$ cat src/rtl/reaction_seq_ctrl.sv
// Reaction-timer sequencer. It runs a pseudo-random pre-stimulus wait, lights the LED,
// then counts the response in ms and latches the outcome: valid, early or timeout.
module reaction_seq_ctrl #(
  parameter int TICK_DIV    = 100000,
  parameter int MIN_WAIT_MS = 2000,
  parameter int WAIT_BITS   = 13,
  parameter int TIMEOUT_MS  = 1000
) (
  input  logic        clk,
  input  logic        rst,
  input  logic        start,
  input  logic        stop,
  input  logic        clear,
  output logic        led,
  output logic [13:0] ms_count,
  output logic [13:0] result,
  output logic        done,
  output logic        cheat,
  output logic        timeout,
  output logic [1:0]  disp_sel
);

  localparam int PW = (TICK_DIV > 1) ? $clog2(TICK_DIV) : 1;

  typedef enum logic [1:0] {S_IDLE, S_WAIT, S_STIM, S_DONE} state_t;

  state_t        state, state_n;
  logic [15:0]   lfsr, lfsr_n;
  logic [PW-1:0] presc, presc_n;
  logic          tick;
  logic [13:0]   wait_cnt, wait_cnt_n, wait_target, wait_target_n;
  logic [13:0]   ms_count_n, result_n;
  logic          led_n, done_n, cheat_n, timeout_n;
  logic [1:0]    disp_sel_n;

  assign tick   = (presc == PW'(TICK_DIV - 1));
  // Taps 16,14,13,11 in right-shift form; a nonzero seed never reaches zero
  assign lfsr_n = {lfsr[0] ^ lfsr[2] ^ lfsr[3] ^ lfsr[5], lfsr[15:1]};

  always_ff @(posedge clk or posedge rst) begin
    if (rst) begin
      state       <= S_IDLE;
      lfsr        <= 16'hACE1;
      presc       <= '0;
      wait_cnt    <= '0;
      wait_target <= '0;
      ms_count    <= '0;
      result      <= '0;
      led         <= 1'b0;
      done        <= 1'b0;
      cheat       <= 1'b0;
      timeout     <= 1'b0;
      disp_sel    <= 2'd0;
    end else begin
      state       <= state_n;
      lfsr        <= lfsr_n;
      presc       <= presc_n;
      wait_cnt    <= wait_cnt_n;
      wait_target <= wait_target_n;
      ms_count    <= ms_count_n;
      result      <= result_n;
      led         <= led_n;
      done        <= done_n;
      cheat       <= cheat_n;
      timeout     <= timeout_n;
      disp_sel    <= disp_sel_n;
    end
  end

  always_comb begin
    state_n       = state;
    presc_n       = tick ? '0 : presc + 1'b1;
    wait_cnt_n    = wait_cnt;
    wait_target_n = wait_target;
    ms_count_n    = ms_count;
    result_n      = result;
    led_n         = led;
    done_n        = done;
    cheat_n       = cheat;
    timeout_n     = timeout;
    disp_sel_n    = disp_sel;
    if (clear) begin
      state_n    = S_IDLE;
      ms_count_n = '0;
      result_n   = '0;
      led_n      = 1'b0;
      done_n     = 1'b0;
      cheat_n    = 1'b0;
      timeout_n  = 1'b0;
      disp_sel_n = 2'd0;
    end else begin
      case (state)
        S_IDLE: if (start) begin
          state_n       = S_WAIT;
          disp_sel_n    = 2'd1;
          wait_target_n = 14'(MIN_WAIT_MS) + 14'(lfsr[WAIT_BITS-1:0]);
          wait_cnt_n    = '0;
          presc_n       = '0;
        end
        S_WAIT: if (stop) begin
          state_n    = S_DONE;
          result_n   = 14'd9999;
          cheat_n    = 1'b1;
          done_n     = 1'b1;
          led_n      = 1'b0;
          disp_sel_n = 2'd2;
        end else if (tick) begin
          wait_cnt_n = wait_cnt + 14'd1;
          if (wait_cnt + 14'd1 == wait_target) begin
            state_n    = S_STIM;
            ms_count_n = '0;
            led_n      = 1'b1;
            disp_sel_n = 2'd2;
            presc_n    = '0;
          end
        end
        // stop beats a coincident tick, so the partial ms is never counted
        S_STIM: if (stop) begin
          state_n  = S_DONE;
          result_n = ms_count;
          done_n   = 1'b1;
          led_n    = 1'b0;
        end else if (tick) begin
          ms_count_n = ms_count + 14'd1;
          if (ms_count + 14'd1 == 14'(TIMEOUT_MS)) begin
            state_n   = S_DONE;
            result_n  = 14'(TIMEOUT_MS);
            timeout_n = 1'b1;
            done_n    = 1'b1;
            led_n     = 1'b0;
          end
        end
        default: ;
      endcase
    end
  end

endmodule

$ cat config.mk
export PLATFORM = ihp-sg13g2
export DESIGN_NAME = reaction_seq_ctrl
export DESIGN_NICKNAME = d
export VERILOG_FILES = /design/src/rtl/reaction_seq_ctrl.sv
export SDC_FILE = /design/constraint.sdc
export NUM_CORES = 1
export LEC_CHECK = 0
export ABC_AREA = 1
export BUFFER_PORTS_ARGS = -buffer_cell sg13g2_buf_2
export CAP_MARGIN = 30
export CORE_MARGIN = 20
export CORE_UTILIZATION = 59
export CTS_BUF_LIST = sg13g2_buf_16
export DETAILED_ROUTE_END_ITERATION = 10
export GPL_ROUTABILITY_DRIVEN = 1
export GPL_TIMING_DRIVEN = 0
export PLACE_DENSITY = 0.86
export SLEW_MARGIN = 40
export SYNTH_ARGS = -nofsm -noshare
export SYNTH_HDL_FRONTEND = slang
export SYNTH_SLANG_ARGS = --single-unit
$ cat constraint.sdc
create_clock -name clk -period 3.15 [get_ports clk]
set_input_delay 0.63 -clock clk [delete_from_list [all_inputs] [get_ports clk]]
set_output_delay 0.63 -clock clk [all_outputs]
set_load 0.005 [all_outputs]
# After elaboration in Yosys (flattened, before gate mapping)
# Index checks and enable logic that the tools add are counted.
# word_totals
inputBits	5
ff_bits	97
word_cells	114
output_inout_bits	34
# op_classes
bitwise_logic	4
eq_ne	20
addsub	4
mux	55
n_reduce_logical	19
# ops
operator	count
2-to-1 mux 14 bit	14
2-to-1 mux 17 bit	6
case mux 14 bit (2 select lines)	3
case mux 17 bit (2 select lines)	1
adder 14 x 1 -> 14 bit, second input constant	2
!= test 3 bit, second input constant	7
2-to-1 mux 2 bit	10
adder 17 x 1 -> 17 bit, second input constant	1
equality test 17 bit, second input constant	1
2-to-1 mux 1 bit	17
!= test 4 bit, second input constant	4
adder 11 x 13 -> 14 bit, first input constant	1
equality test 14 x 10 -> 1 bit, second input constant	1
equality test 14 bit	1
AND reduction 4 bit	3
AND reduction 6 bit	2
nonzero test 2 bit	6
AND reduction 5 bit	2
!= test 2 bit, second input constant	3
case mux 2 bit (3 select lines)	1
nonzero test 3 bit	2
case mux 1 bit (2 select lines)	2
case mux 2 bit (2 select lines)	1
nonzero test 4 bit	1
other kinds (8)	10

# Logic depth before layout (Yosys ltp)
# Gate-level depths: netlist (run 1).
# depth
ltp_word	7
depth_mapped	22
mapped_depth_nobuf	22

# Worst setup path after synthesis (run 1)
# Ideal clock, no wire load.
# synth_timing
path_type	reg2reg
start	register ms_count[0]
end	register result[11]
path_buffers	3
t_required_ns	3.031
period_less_slack_ns	1.876
arrival_time_ns	1.757
stages_incl_launch_ff	22
setup_slack_ns	1.274
setup_time_ns	0.119
cell_sequence	dfrbpq_1 > buf_8 > nand3_1 > nor2_2 > nand2_2 > nor2_2 > nand2_2 > nor2_2 > nand2_2 > nor2_2 > nand2_2 > nor2b_2 > nand2_2 > xnor2_1 > nand2_1 > nand2_2 > and2_1 > buf_4 > nand2_2 > buf_8 > nand2_2 > nand2_1
# synth_between
elab_chain_len	4
# synth_lines
item	line	source
from (decl)	15	output logic [13:0] ms_count,
from (signal assigned)	60	ms_count <= ms_count_n;
adder 14 x 1 -> 14 bit	125	if (ms_count + 14'd1 == 14'(TIMEOUT_MS)) begin
equality test 14 x 10 -> 1 bit	125	
!= test 4 bit (no source line)	-	
AND reduction 4 bit (no source line)	-	
to (signal assigned)	61	result <= result_n;
to (decl)	16	output logic [13:0] result,
# No other way between the ends.
# A chain may end at the register's enable or synchronous reset.

# Worst setup path after layout (run 1)
# layout_timing
start	register ms_count[0]
end	register result[2]
# The elaborated chain is that of the path after synthesis.

==> results of run 1 <==
## cell usage in the layout (no fill, tap or decap)
master	count
nand2_1	126
dfrbpq_1	97
inv_1	83
nand3_1	54
nor2_1	50
buf_1	43
buf_2	38
o21ai_1	32
nor3_1	30
nand2_2	23
a21oi_1	21
xnor2_1	20
buf_16	17
nor2b_1	7
nor2_2	5
nand2b_1	5
nor2b_2	4
and2_1	4
buf_8	3
nor4_1	3
buf_4	3
a21o_1	3
nand4_1	2
a22oi_1	2
nor3_2	2
mux2_1	2
xor2_1	1
a221oi_1	1
inv_2	1
nand3b_1	1
## flip-flops by register name, summed over array words and instances (netlist names)
signal,count
cheat,1
disp_sel,2
done,1
led,1
lfsr,16
ms_count,14
presc,17
result,14
state,2
timeout,1
wait_cnt,14
wait_target,14
## how the worst max path moves through the flow
stage | startpoint | endpoint | slack (ns) | cells past startpoint
after floorplan | rst | cheat | 0.64 | 1
after global placement | rst | result[13] | 0.04 | 2
after detailed placement | ms_count[1] | result[10] | 0.78 | 21
after CTS | ms_count[1] | result[10] | 0.77 | 21
after global routing | wait_cnt[0] | ms_count[7] | 0.53 | 16
final | ms_count[0] | result[2] | 0.75 | 22
## power groups by stage
stage,Combinational (mW),Clock [mW],Sequential [mW]
2_1_floorplan,0.469,0,2.06
3_3_place_gp,0.634,0,2.07
3_5_place_dp,0.691,0,2.07
4_1_cts,0.695,1.18,2.06
5_1_grt,0.776,1.23,2.07
6_report,0.693,1.17,2.05
## kinds of logic (layout without fill, tap and decap cells)
group | Yosys count | after routing | share of synthesized area, %
buffers and inverters | 89 | 188 | 6.699
multiplexers | 2 | 2 | 0.4085
AND/OR/NAND/NOR | 316 | 316 | 29.72
XOR/XNOR | 21 | 21 | 3.431
AO/OA/AOI/OAI | 59 | 59 | 6.249
flip-flops | 97 | 97 | 53.49
## critical path, stage by stage (launching register included)
cell      delay [ns]
dfrbpq_1        0.20
buf_8           0.09
nand3_1         0.13
nor2_2          0.12
nand2_2         0.09
nor2_2          0.08
nand2_2         0.08
nor2_2          0.09
nand2_2         0.07
nor2_2          0.10
nand2_2         0.07
nor2b_2         0.10
nand2_2         0.07
xnor2_1         0.13
nand2_1         0.09
nand2_2         0.04
and2_1          0.09
buf_4           0.11
nand2_2         0.12
buf_8           0.11
buf_1           0.18
nand2_2         0.06
nand2_1         0.05
## final cells by class
| class | count | area, um2 |
|---|---|---|
| multi-input cells | 398 | 3536 |
| clock buffers | 17 | 771.1 |
| plain buffers | 20 | 217.7 |
| inverters | 69 | 377.4 |
| flip-flops and latches | 97 | 4752 |
| clock inverters | 15 | 81.65 |
| repair buffers | 67 | 553.4 |
| fillers | 623 | 4053 |
## metal layers
metal,wire [um],vias to the layer above,track usage [%]
Metal3,6752,150,12.57
Metal4,785,0,0.06936
Metal1,-,2132,-
Metal5,0,-,0
Metal2,8549,1895,22.80
==> reports/metrics.yaml, run 1 <==
pwr:
  power_mw: 3.919
  pwr-share-clk_pct: 29.9
  p_sw_share_pct: 22.21
  power.density_nw_per_um2: 380.8
  p_switching_uw: 870.5
  combPwrFrac_pct: 17.7
  p_leak_nw: 326.6
  internal_power_mw: 3.048
  seq_power_share_pct: 52.4
  ir_drop_uv: 12600
yosys:
  synth_area_leaders: "dfrbpq_1 (53%), nand2_1 (10%), nand3_1 (5.5%)"
  yosys-top-cells-count: "nand2_1 (126), dfrbpq_1 (97), inv_1 (68), nand3_1 (54), nor2_1 (50)"
  ys_warn_count: 1
  synthDistinctLibCells: 29
  synth_seq_cells: 97
  yosysTopAreaCell: "dfrbpq_1"
  syn_area_um2: 8883
  synth_fp_nets: 589
  avgSynthCellArea_um2: 15.21
  ys_seq_area_share_pct: 53.49
  synth_top_area_share_pct: 53.49
  yosysMostFrequentCell: "nand2_1"
  syn_inst: 584
  synth-main-ff-cell: "dfrbpq_1"
placed_design:
  numPortBuffers: 37
  pre_cts_ws_ns: 0.7830
  gp_congestion: 0.5002
  dp.cells: 651
  place_area_um2: 9437
  hpwl_um: 12010
grt:
  first_global_vias: 4184
  track_usage_pct: 8.548
  grt_max_degree: 17
  grt_overflow_total: 0
  antenna_found_initial: 0
  grt_first_pass_wirelength_um: 26300
sta:
  drv_fanout: 1
  finalCritPeriodShare_pct: 76.15
  slew_violations: 0
  setup_violations: 0
  hold_violations: 0
  fin_tns_setup_ns: 0
  min_period_ns: 2.399
  fin_hold_ws_ns: 0.2176
  postLayoutSetupSlackWorst_ns: 0.7512
  fin_worst_skew_ns: 0.01131
  grt_setup_unrepaired: "false"
  tightest_slew_ns: 0.3042
  max_freq_ghz: 0.4169
  slew_headroom_pct: 87.87
cts:
  hold_buffers: 0
  clk_latency_ns: 0.22
  htreeDepth: 4
  cts_tree: "done"
  clock_sinks: 97
  clk_pin_slew_ns: 0.03
  cts-resized-gates: 0
  numCtsBuffers: 17
  root_buffer: "buf_16"
  postCtsSetupRepairBufs: 0
  clockBufferDepth: 2
floorplanning:
  pin_count: 39
  taps: 0
  die-area_um2: 26470
  die_h_um: 162.7
  coreArea_um2: 14340
  start_util_pct: 61.94
  fp.dieW_um: 162.7
  rows: 31
setup_path:
  arrival_ns: 2.49
  required_ns: 3.24
  r2r_cells: 22
  r2r_end: "result[2]"
  worstSetupEndpointType: "register"
  critPathKind: "register to register"
  crit_path_max_fanout: 8
  reg2reg_setup_slack_ns: 0.75
  startpoint_type: "register"
  timing.rr.start: "ms_count[0]"
finish:
  final_core_util_pct: 71.74
  finalInstanceArea_um2: 10290
  syn2layout_area_growth_pct: 15.83
  final_nets: 675
  fin_cells: 683
  drive_above_1_share_pct: 14.06
  diodes: 0
run:
  maxCapViolations: 0
worst_hold_path:
  hold_depth: 0
  hold-path-endpoint: "lfsr[8]"
  min_path_type: "register to register"
  holdCritStartpoint: "lfsr[9]"
detailed_routing:
  drt_iter0_drc: 265
  drt-total-wl_um: 16090
  viasPerCell: 6.116
  wl_per_cell_um: 23.55
  firstDrtPassIters: 5
  drc: 0
  ant_nets: 0
  vias: 4177
outcome:
  status: "complete, but fails checks"
  violations: "fanout limit"
No activity file was read; power rests on OpenSTA's default activity.
==> run 2, diff against run 1 <==
--- a/config.mk
+++ b/config.mk
@@ -5,16 +5,16 @@
 export SDC_FILE = /design/constraint.sdc
 export NUM_CORES = 1
 export LEC_CHECK = 0
-export ABC_AREA = 1
+export ABC_AREA = 0
 export BUFFER_PORTS_ARGS = -buffer_cell sg13g2_buf_2
 export CAP_MARGIN = 30
 export CORE_MARGIN = 20
-export CORE_UTILIZATION = 59
+export CORE_UTILIZATION = 54
 export CTS_BUF_LIST = sg13g2_buf_16
 export DETAILED_ROUTE_END_ITERATION = 10
 export GPL_ROUTABILITY_DRIVEN = 1
 export GPL_TIMING_DRIVEN = 0
-export PLACE_DENSITY = 0.86
+export PLACE_DENSITY = 0.83
 export SLEW_MARGIN = 40
 export SYNTH_ARGS = -nofsm -noshare
 export SYNTH_HDL_FRONTEND = slang
==> constraint.sdc (replaced) <==
create_clock -name clk -period 1.98 [get_ports clk]
set_input_delay 0.396 -clock clk [delete_from_list [all_inputs] [get_ports clk]]
set_output_delay 0.396 -clock clk [all_outputs]
set_load 0.005 [all_outputs]
==> reports/metrics.yaml, run 2 <==
cts:
  clock_sinks: 97
  clk_pin_slew_ns: 0.03
  numCtsBuffers: 17
  clk_latency_ns: 0.22
  hold_buffers: 0
  htreeDepth: 4
  root_buffer: "buf_16"
  cts_tree: "done"
  clockBufferDepth: 2
detailed_routing:
  vias: 4704
  wl_per_cell_um: 26.06
  drt_iter0_drc: 407
  drc: 0
  ant_nets: 0
  drt-total-wl_um: 18560
  firstDrtPassIters: 5
  viasPerCell: 6.607
sta:
  fin_worst_skew_ns: 0.006157
  finalCritPeriodShare_pct: 95.42
  setup_violations: 0
  hold_violations: 0
  slew_headroom_pct: 85.61
  slew_violations: 0
  tightest_slew_ns: 0.3608
  max_freq_ghz: 0.5293
  drv_fanout: 1
  min_period_ns: 1.889
yosys:
  synth_top_area_share_pct: 50.54
  synth_fp_nets: 598
  synth_area_leaders: "dfrbpq_1 (51%), o21ai_1 (5.8%), nand2_1 (4.6%)"
  synthDistinctLibCells: 31
  ys_warn_count: 1
  synth-main-ff-cell: "dfrbpq_1"
  synth_seq_cells: 97
  syn_inst: 593
  yosysMostFrequentCell: "dfrbpq_1"
  avgSynthCellArea_um2: 15.86
  syn_area_um2: 9402
  yosys-top-cells-count: "dfrbpq_1 (97), nand2_1 (60), o21ai_1 (60), nor2_1 (53), a21oi_1 (34)"
  yosysTopAreaCell: "dfrbpq_1"
  ys_seq_area_share_pct: 50.54
setup_path:
  reg2reg_setup_slack_ns: 0.09
  startpoint_type: "register"
  required_ns: 2.07
  crit_path_max_fanout: 8
  critPathKind: "register to register"
  worstSetupEndpointType: "register"
  arrival_ns: 1.98
grt:
  grt_max_degree: 17
  first_global_vias: 4425
  grt_first_pass_wirelength_um: 29550
  antenna_found_initial: 0
  grt_overflow_total: 0
  track_usage_pct: 8.725
placed_design:
  numPortBuffers: 36
  hpwl_um: 13780
  gp_congestion: 0.4581
  dp.cells: 667
finish:
  final_common_cell: "dfrbpq_1"
  final_core_util_pct: 65.25
  reg_top3: "presc x17, lfsr x16"
  final_cell_mix: "dfrbpq_1 (97), buf_1 (74), o21ai_1 (60), nand2_1 (59), buf_2 (55)"
  drive_above_1_share_pct: 12.78
  largest_register_ffs: 17
  top_register: "presc"
  diodes: 0
  final_nets: 704
  fin_cells: 712
  syn2layout_area_growth_pct: 17.31
  nFillCells: 827
floorplanning:
  die-area_um2: 29570
  pin_count: 39
  taps: 0
  die_h_um: 172.0
  fp.dieW_um: 172.0
  rows: 34
  start_util_pct: 55.62
  coreArea_um2: 16900
pwr:
  p_sw_share_pct: 18.26
  power.density_nw_per_um2: 472.4
  internal_power_mw: 4.259
  combPwrFrac_pct: 8.5
  ir_drop_uv: 8276
  p_leak_nw: 437.9
  pwr-share-clk_pct: 36.1
  seq_power_share_pct: 55.4
  p_switching_uw: 951.2
worst_hold_path:
  min_path_type: "register to register"
outcome:
  violations: "fanout limit"
  status: "complete, but fails checks"
run:
  maxCapViolations: 0
==> run 2: layout make-up <==
cell class                      instances  area, um2  share of cell area, %
Inverter                               29      159.7                  1.448
Multi-Input combinational cell        419       4142                  37.56
Timing Repair Buffer                   87      718.5                  6.514
Clock inverter                         15      81.65                 0.7403
Sequential cell                        97       4752                  43.08
Clock buffer                           17      771.1                  6.991
Buffer                                 48      404.6                  3.668
==> run 2: worst max-delay path, stage by stage (launching register included) <==
cell and delay, ns:
dfrbpq_1 0.19, buf_2 0.08, buf_1 0.16, nand4_1 0.21, nor4_2 0.21, buf_1 0.13
and3_1 0.15, nor4_2 0.06, a21oi_2 0.14, buf_4 0.14, buf_2 0.12, or2_1 0.11
a21oi_1 0.06
==> run 2: power by group through the flow <==
| stage | Sequential [mW] | Combinational (mW) | Clock, mW |
|---|---|---|---|
| after floorplan | 2.89 | 0.302 | 0 |
| after global placement | 2.90 | 0.383 | 0 |
| after detailed placement | 2.91 | 0.427 | 0 |
| after CTS | 2.89 | 0.434 | 1.90 |
| after global routing | 2.90 | 0.488 | 1.98 |
| final | 2.89 | 0.443 | 1.88 |
==> run 2: metrics by stage <==
step / total power, mW / setup slack [ns] / hold slack (ns) / cell area [um2] / setup TNS [ns]
after floorplan: 3.189 / 0.4032 / 0.2019 / 9404 / 0
after global placement: 3.284 / 0.1570 / 0.2112 / 9731 / 0
after detailed placement: 3.333 / -0.1471 / 0.2162 / 10010 / -1.036
after CTS: 5.219 / 0.01894 / 0.2274 / 10900 / 0
after global routing: 5.369 / -0.01431 / 0.2312 / 11030 / -0.01431
final: 5.210 / 0.09078 / 0.2237 / 11030 / 0
==> run 2: cell families (layout without fill, tap and decap cells) <==
group | count (synthesis) | count (layout) | synth area share [%]
simple gates | 262 | 262 | 25.01
compound gates | 114 | 114 | 11.67
xor+xnor | 37 | 37 | 5.712
flops | 97 | 97 | 50.54
mux | 6 | 6 | 1.158
buf+inv | 77 | 196 | 5.905
==> run 2: repair_timing <==
item / in CTS / in global routing
setup endpoints to repair: 12 / 24
resized for setup: 2 / 12
setup buffers: 4 / 9
pin swaps: 3 / 9
==> run 2: final timing paths <==
check / start / end / cells after the start
min in group asynchronous: rst / state[1] / 3
hold reg to reg: lfsr[7] / lfsr[6] / 0
hold / removal: lfsr[7] / lfsr[6] / 0
setup reg to reg: ms_count[6] / result[13] / 12
setup / recovery: ms_count[6] / result[13] / 12
max in group asynchronous: rst / wait_cnt[6] / 5
==> run 2: metal layers <==
| layer | wire length, um | track usage (%) | part of all wire [%] |
|---|---|---|---|
| Metal5 | 36 | 0 | 0.19 |
| Metal4 | 1067 | 0.09350 | 5.7 |
| Metal2 | 10050 | 24.11 | 54 |
| Metal3 | 7406 | 12.13 | 40 |
==> run 3, diff against run 2 <==
--- a/config.mk
+++ b/config.mk
@@ -8,6 +8,7 @@
 export ABC_AREA = 0
 export BUFFER_PORTS_ARGS = -buffer_cell sg13g2_buf_2
 export CAP_MARGIN = 30
+export CORE_ASPECT_RATIO = 1.1
 export CORE_MARGIN = 20
 export CORE_UTILIZATION = 54
 export CTS_BUF_LIST = sg13g2_buf_16
==> reports/metrics.yaml, run 3 (synthesis results as in run 2) <==
detailed_routing:
  wl_metal2_um: 9520
  top_layer: "Metal5"
  drc: 0
  wl_metal4_um: 1868
  drt_iter0_drc: 422
  drt-total-wl_um: 18910
  vias: 4901
  ant_nets: 0
  viasPerCell: 6.942
  firstDrtPassIters: 4
  route.metal3.wl_um: 7485
  wl_per_cell_um: 26.78
grt:
  grt_first_pass_wirelength_um: 29870
  first_global_vias: 4572
  track_usage_pct: 8.730
  grt_overflow_total: 0
  grt_max_degree: 17
  antenna_found_initial: 0
sta:
  max_freq_ghz: 0.5363
  finalCritPeriodShare_pct: 94.18
  hold_violations: 0
  tightest_slew_ns: 0.4148
  fin_worst_skew_ns: 0.01180
  drv_fanout: 1
  slew_violations: 0
  min_period_ns: 1.865
  slew_headroom_pct: 83.46
  setup_violations: 0
floorplanning:
  fp.dieW_um: 165.8
  coreArea_um2: 16570
  die-area_um2: 29580
  taps: 0
  pin_count: 39
  rows: 35
  start_util_pct: 56.73
  die_h_um: 178.4
setup_path:
  required_ns: 2.06
  max_stage_delay_ns: 0.20
  cpMaxStageDelayCell: "mux2_1"
  startpoint_type: "register"
  critPathKind: "register to register"
  cpMostUsedCell: "buf_2"
  crit_path_max_fanout: 8
  arrival_ns: 1.95
  crit_start: "wait_cnt[0]"
  crit_chain: "buf_2, buf_2, nand3_1, buf_2, nor3_2, mux2_1, o21ai_1, nand4_1, buf_1, buf_2, buf_2, o21ai_1, nand4_1"
  timing.rr.start: "wait_cnt[0]"
  worstSetupEndpointType: "register"
finish:
  diodes: 0
  reg_top3: "presc x17, lfsr x16"
  final_core_util_pct: 66.10
  finalInstanceArea_um2: 10960
  drive_above_1_share_pct: 12.46
  fin_cells: 706
  largest_register_ffs: 17
  nFillCells: 772
  syn2layout_area_growth_pct: 16.52
  final_common_cell: "dfrbpq_1"
  final_cell_mix: "dfrbpq_1 (97), buf_1 (68), o21ai_1 (60), nand2_1 (59), buf_2 (56)"
  final_nets: 698
  top_register: "presc"
outcome:
  status: "complete, but fails checks"
  violations: "fanout limit"
cts:
  numCtsBuffers: 17
  clock_sinks: 97
  cts_tree: "done"
  clk_latency_ns: 0.22
  root_buffer: "buf_16"
  hold_buffers: 0
  htreeDepth: 4
  clockBufferDepth: 2
  clk_pin_slew_ns: 0.03
placed_design:
  gp_congestion: 0.5261
  place_area_um2: 9992
  numPortBuffers: 36
  hpwl_um: 13880
  dp.cells: 665
run:
  maxCapViolations: 0
worst_hold_path:
  holdCritStartpoint: "lfsr[9]"
  min_path_type: "register to register"
pwr:
  power.density_nw_per_um2: 475.5
  p_leak_nw: 426.3
  ir_drop_uv: 11300
## run 3: routing by layer
metal | vias up | GRT usage, %
Metal3 | 319 | 11.91
Metal4 | 5 | 1.188
Metal5 | - | 0
Metal2 | 2284 | 23.60
Metal1 | 2293 | -
## run 3: repair_timing
item / CTS / global route
setup buffers: 3 / 6
pin swaps: 2 / 7
resized for setup: 1 / 7
endpoints found under the setup margin: 9 / 23
## run 3: final cells by class
| class | count | area, um2 | share of cell area, % |
|---|---|---|---|
| inverter | 29 | 159.7 | 1.457 |
| multi-input combinational | 419 | 4117 | 37.58 |
| clock inverter | 15 | 81.65 | 0.7453 |
| clock buffer | 17 | 771.1 | 7.039 |
| buffer | 48 | 397.4 | 3.627 |
| sequential | 97 | 4752 | 43.38 |
| timing repair buffer | 81 | 676.8 | 6.178 |
## run 3: through the flow
stage / TNS, ns / hold WS [ns] / total power, mW / setup WS [ns]
after CTS: 0 / 0.2238 / 5.216 / 0.003142
final: 0 / 0.2213 / 5.209 / 0.1153
after detailed placement: -0.5756 / 0.2160 / 3.334 / -0.09831
after global routing: -0.4299 / 0.1897 / 5.351 / -0.06275
after floorplan: 0 / 0.2019 / 3.189 / 0.4032
after global placement: 0 / 0.2082 / 3.284 / 0.1344
## run 3: where the power goes
group | total, mW | internal, mW | switching (mW)
Clock | 1.88 | 1.26 | 0.617
Sequential | 2.88 | 2.82 | 0.0682
Combinational | 0.446 | 0.179 | 0.267
## run 3: critical path, delay by kind of cell, from the launching register on
| family | cells | cell delay, ns |
|---|---|---|
| AO/OA/AOI/OAI | 2 | 0.18 |
| buffers and inverters | 6 | 0.70 |
| flip-flops | 1 | 0.17 |
| multiplexers | 1 | 0.20 |
| AND/OR/NAND/NOR | 4 | 0.48 |
## run 3: path summary, 6_finish.rpt
| check | slack (ns) | endpoint | cells after the start |
|---|---|---|---|
| max | 0.12 | ms_count[5] | 13 |
| min | 0.22 | lfsr[8] | 0 |
| max reg2reg | 0.12 | ms_count[5] | 13 |
| min reg2reg | 0.22 | lfsr[8] | 0 |
| max in group asynchronous | 0.55 | result[10] | 6 |
| min in group asynchronous | 0.62 | ms_count[8] | 3 |
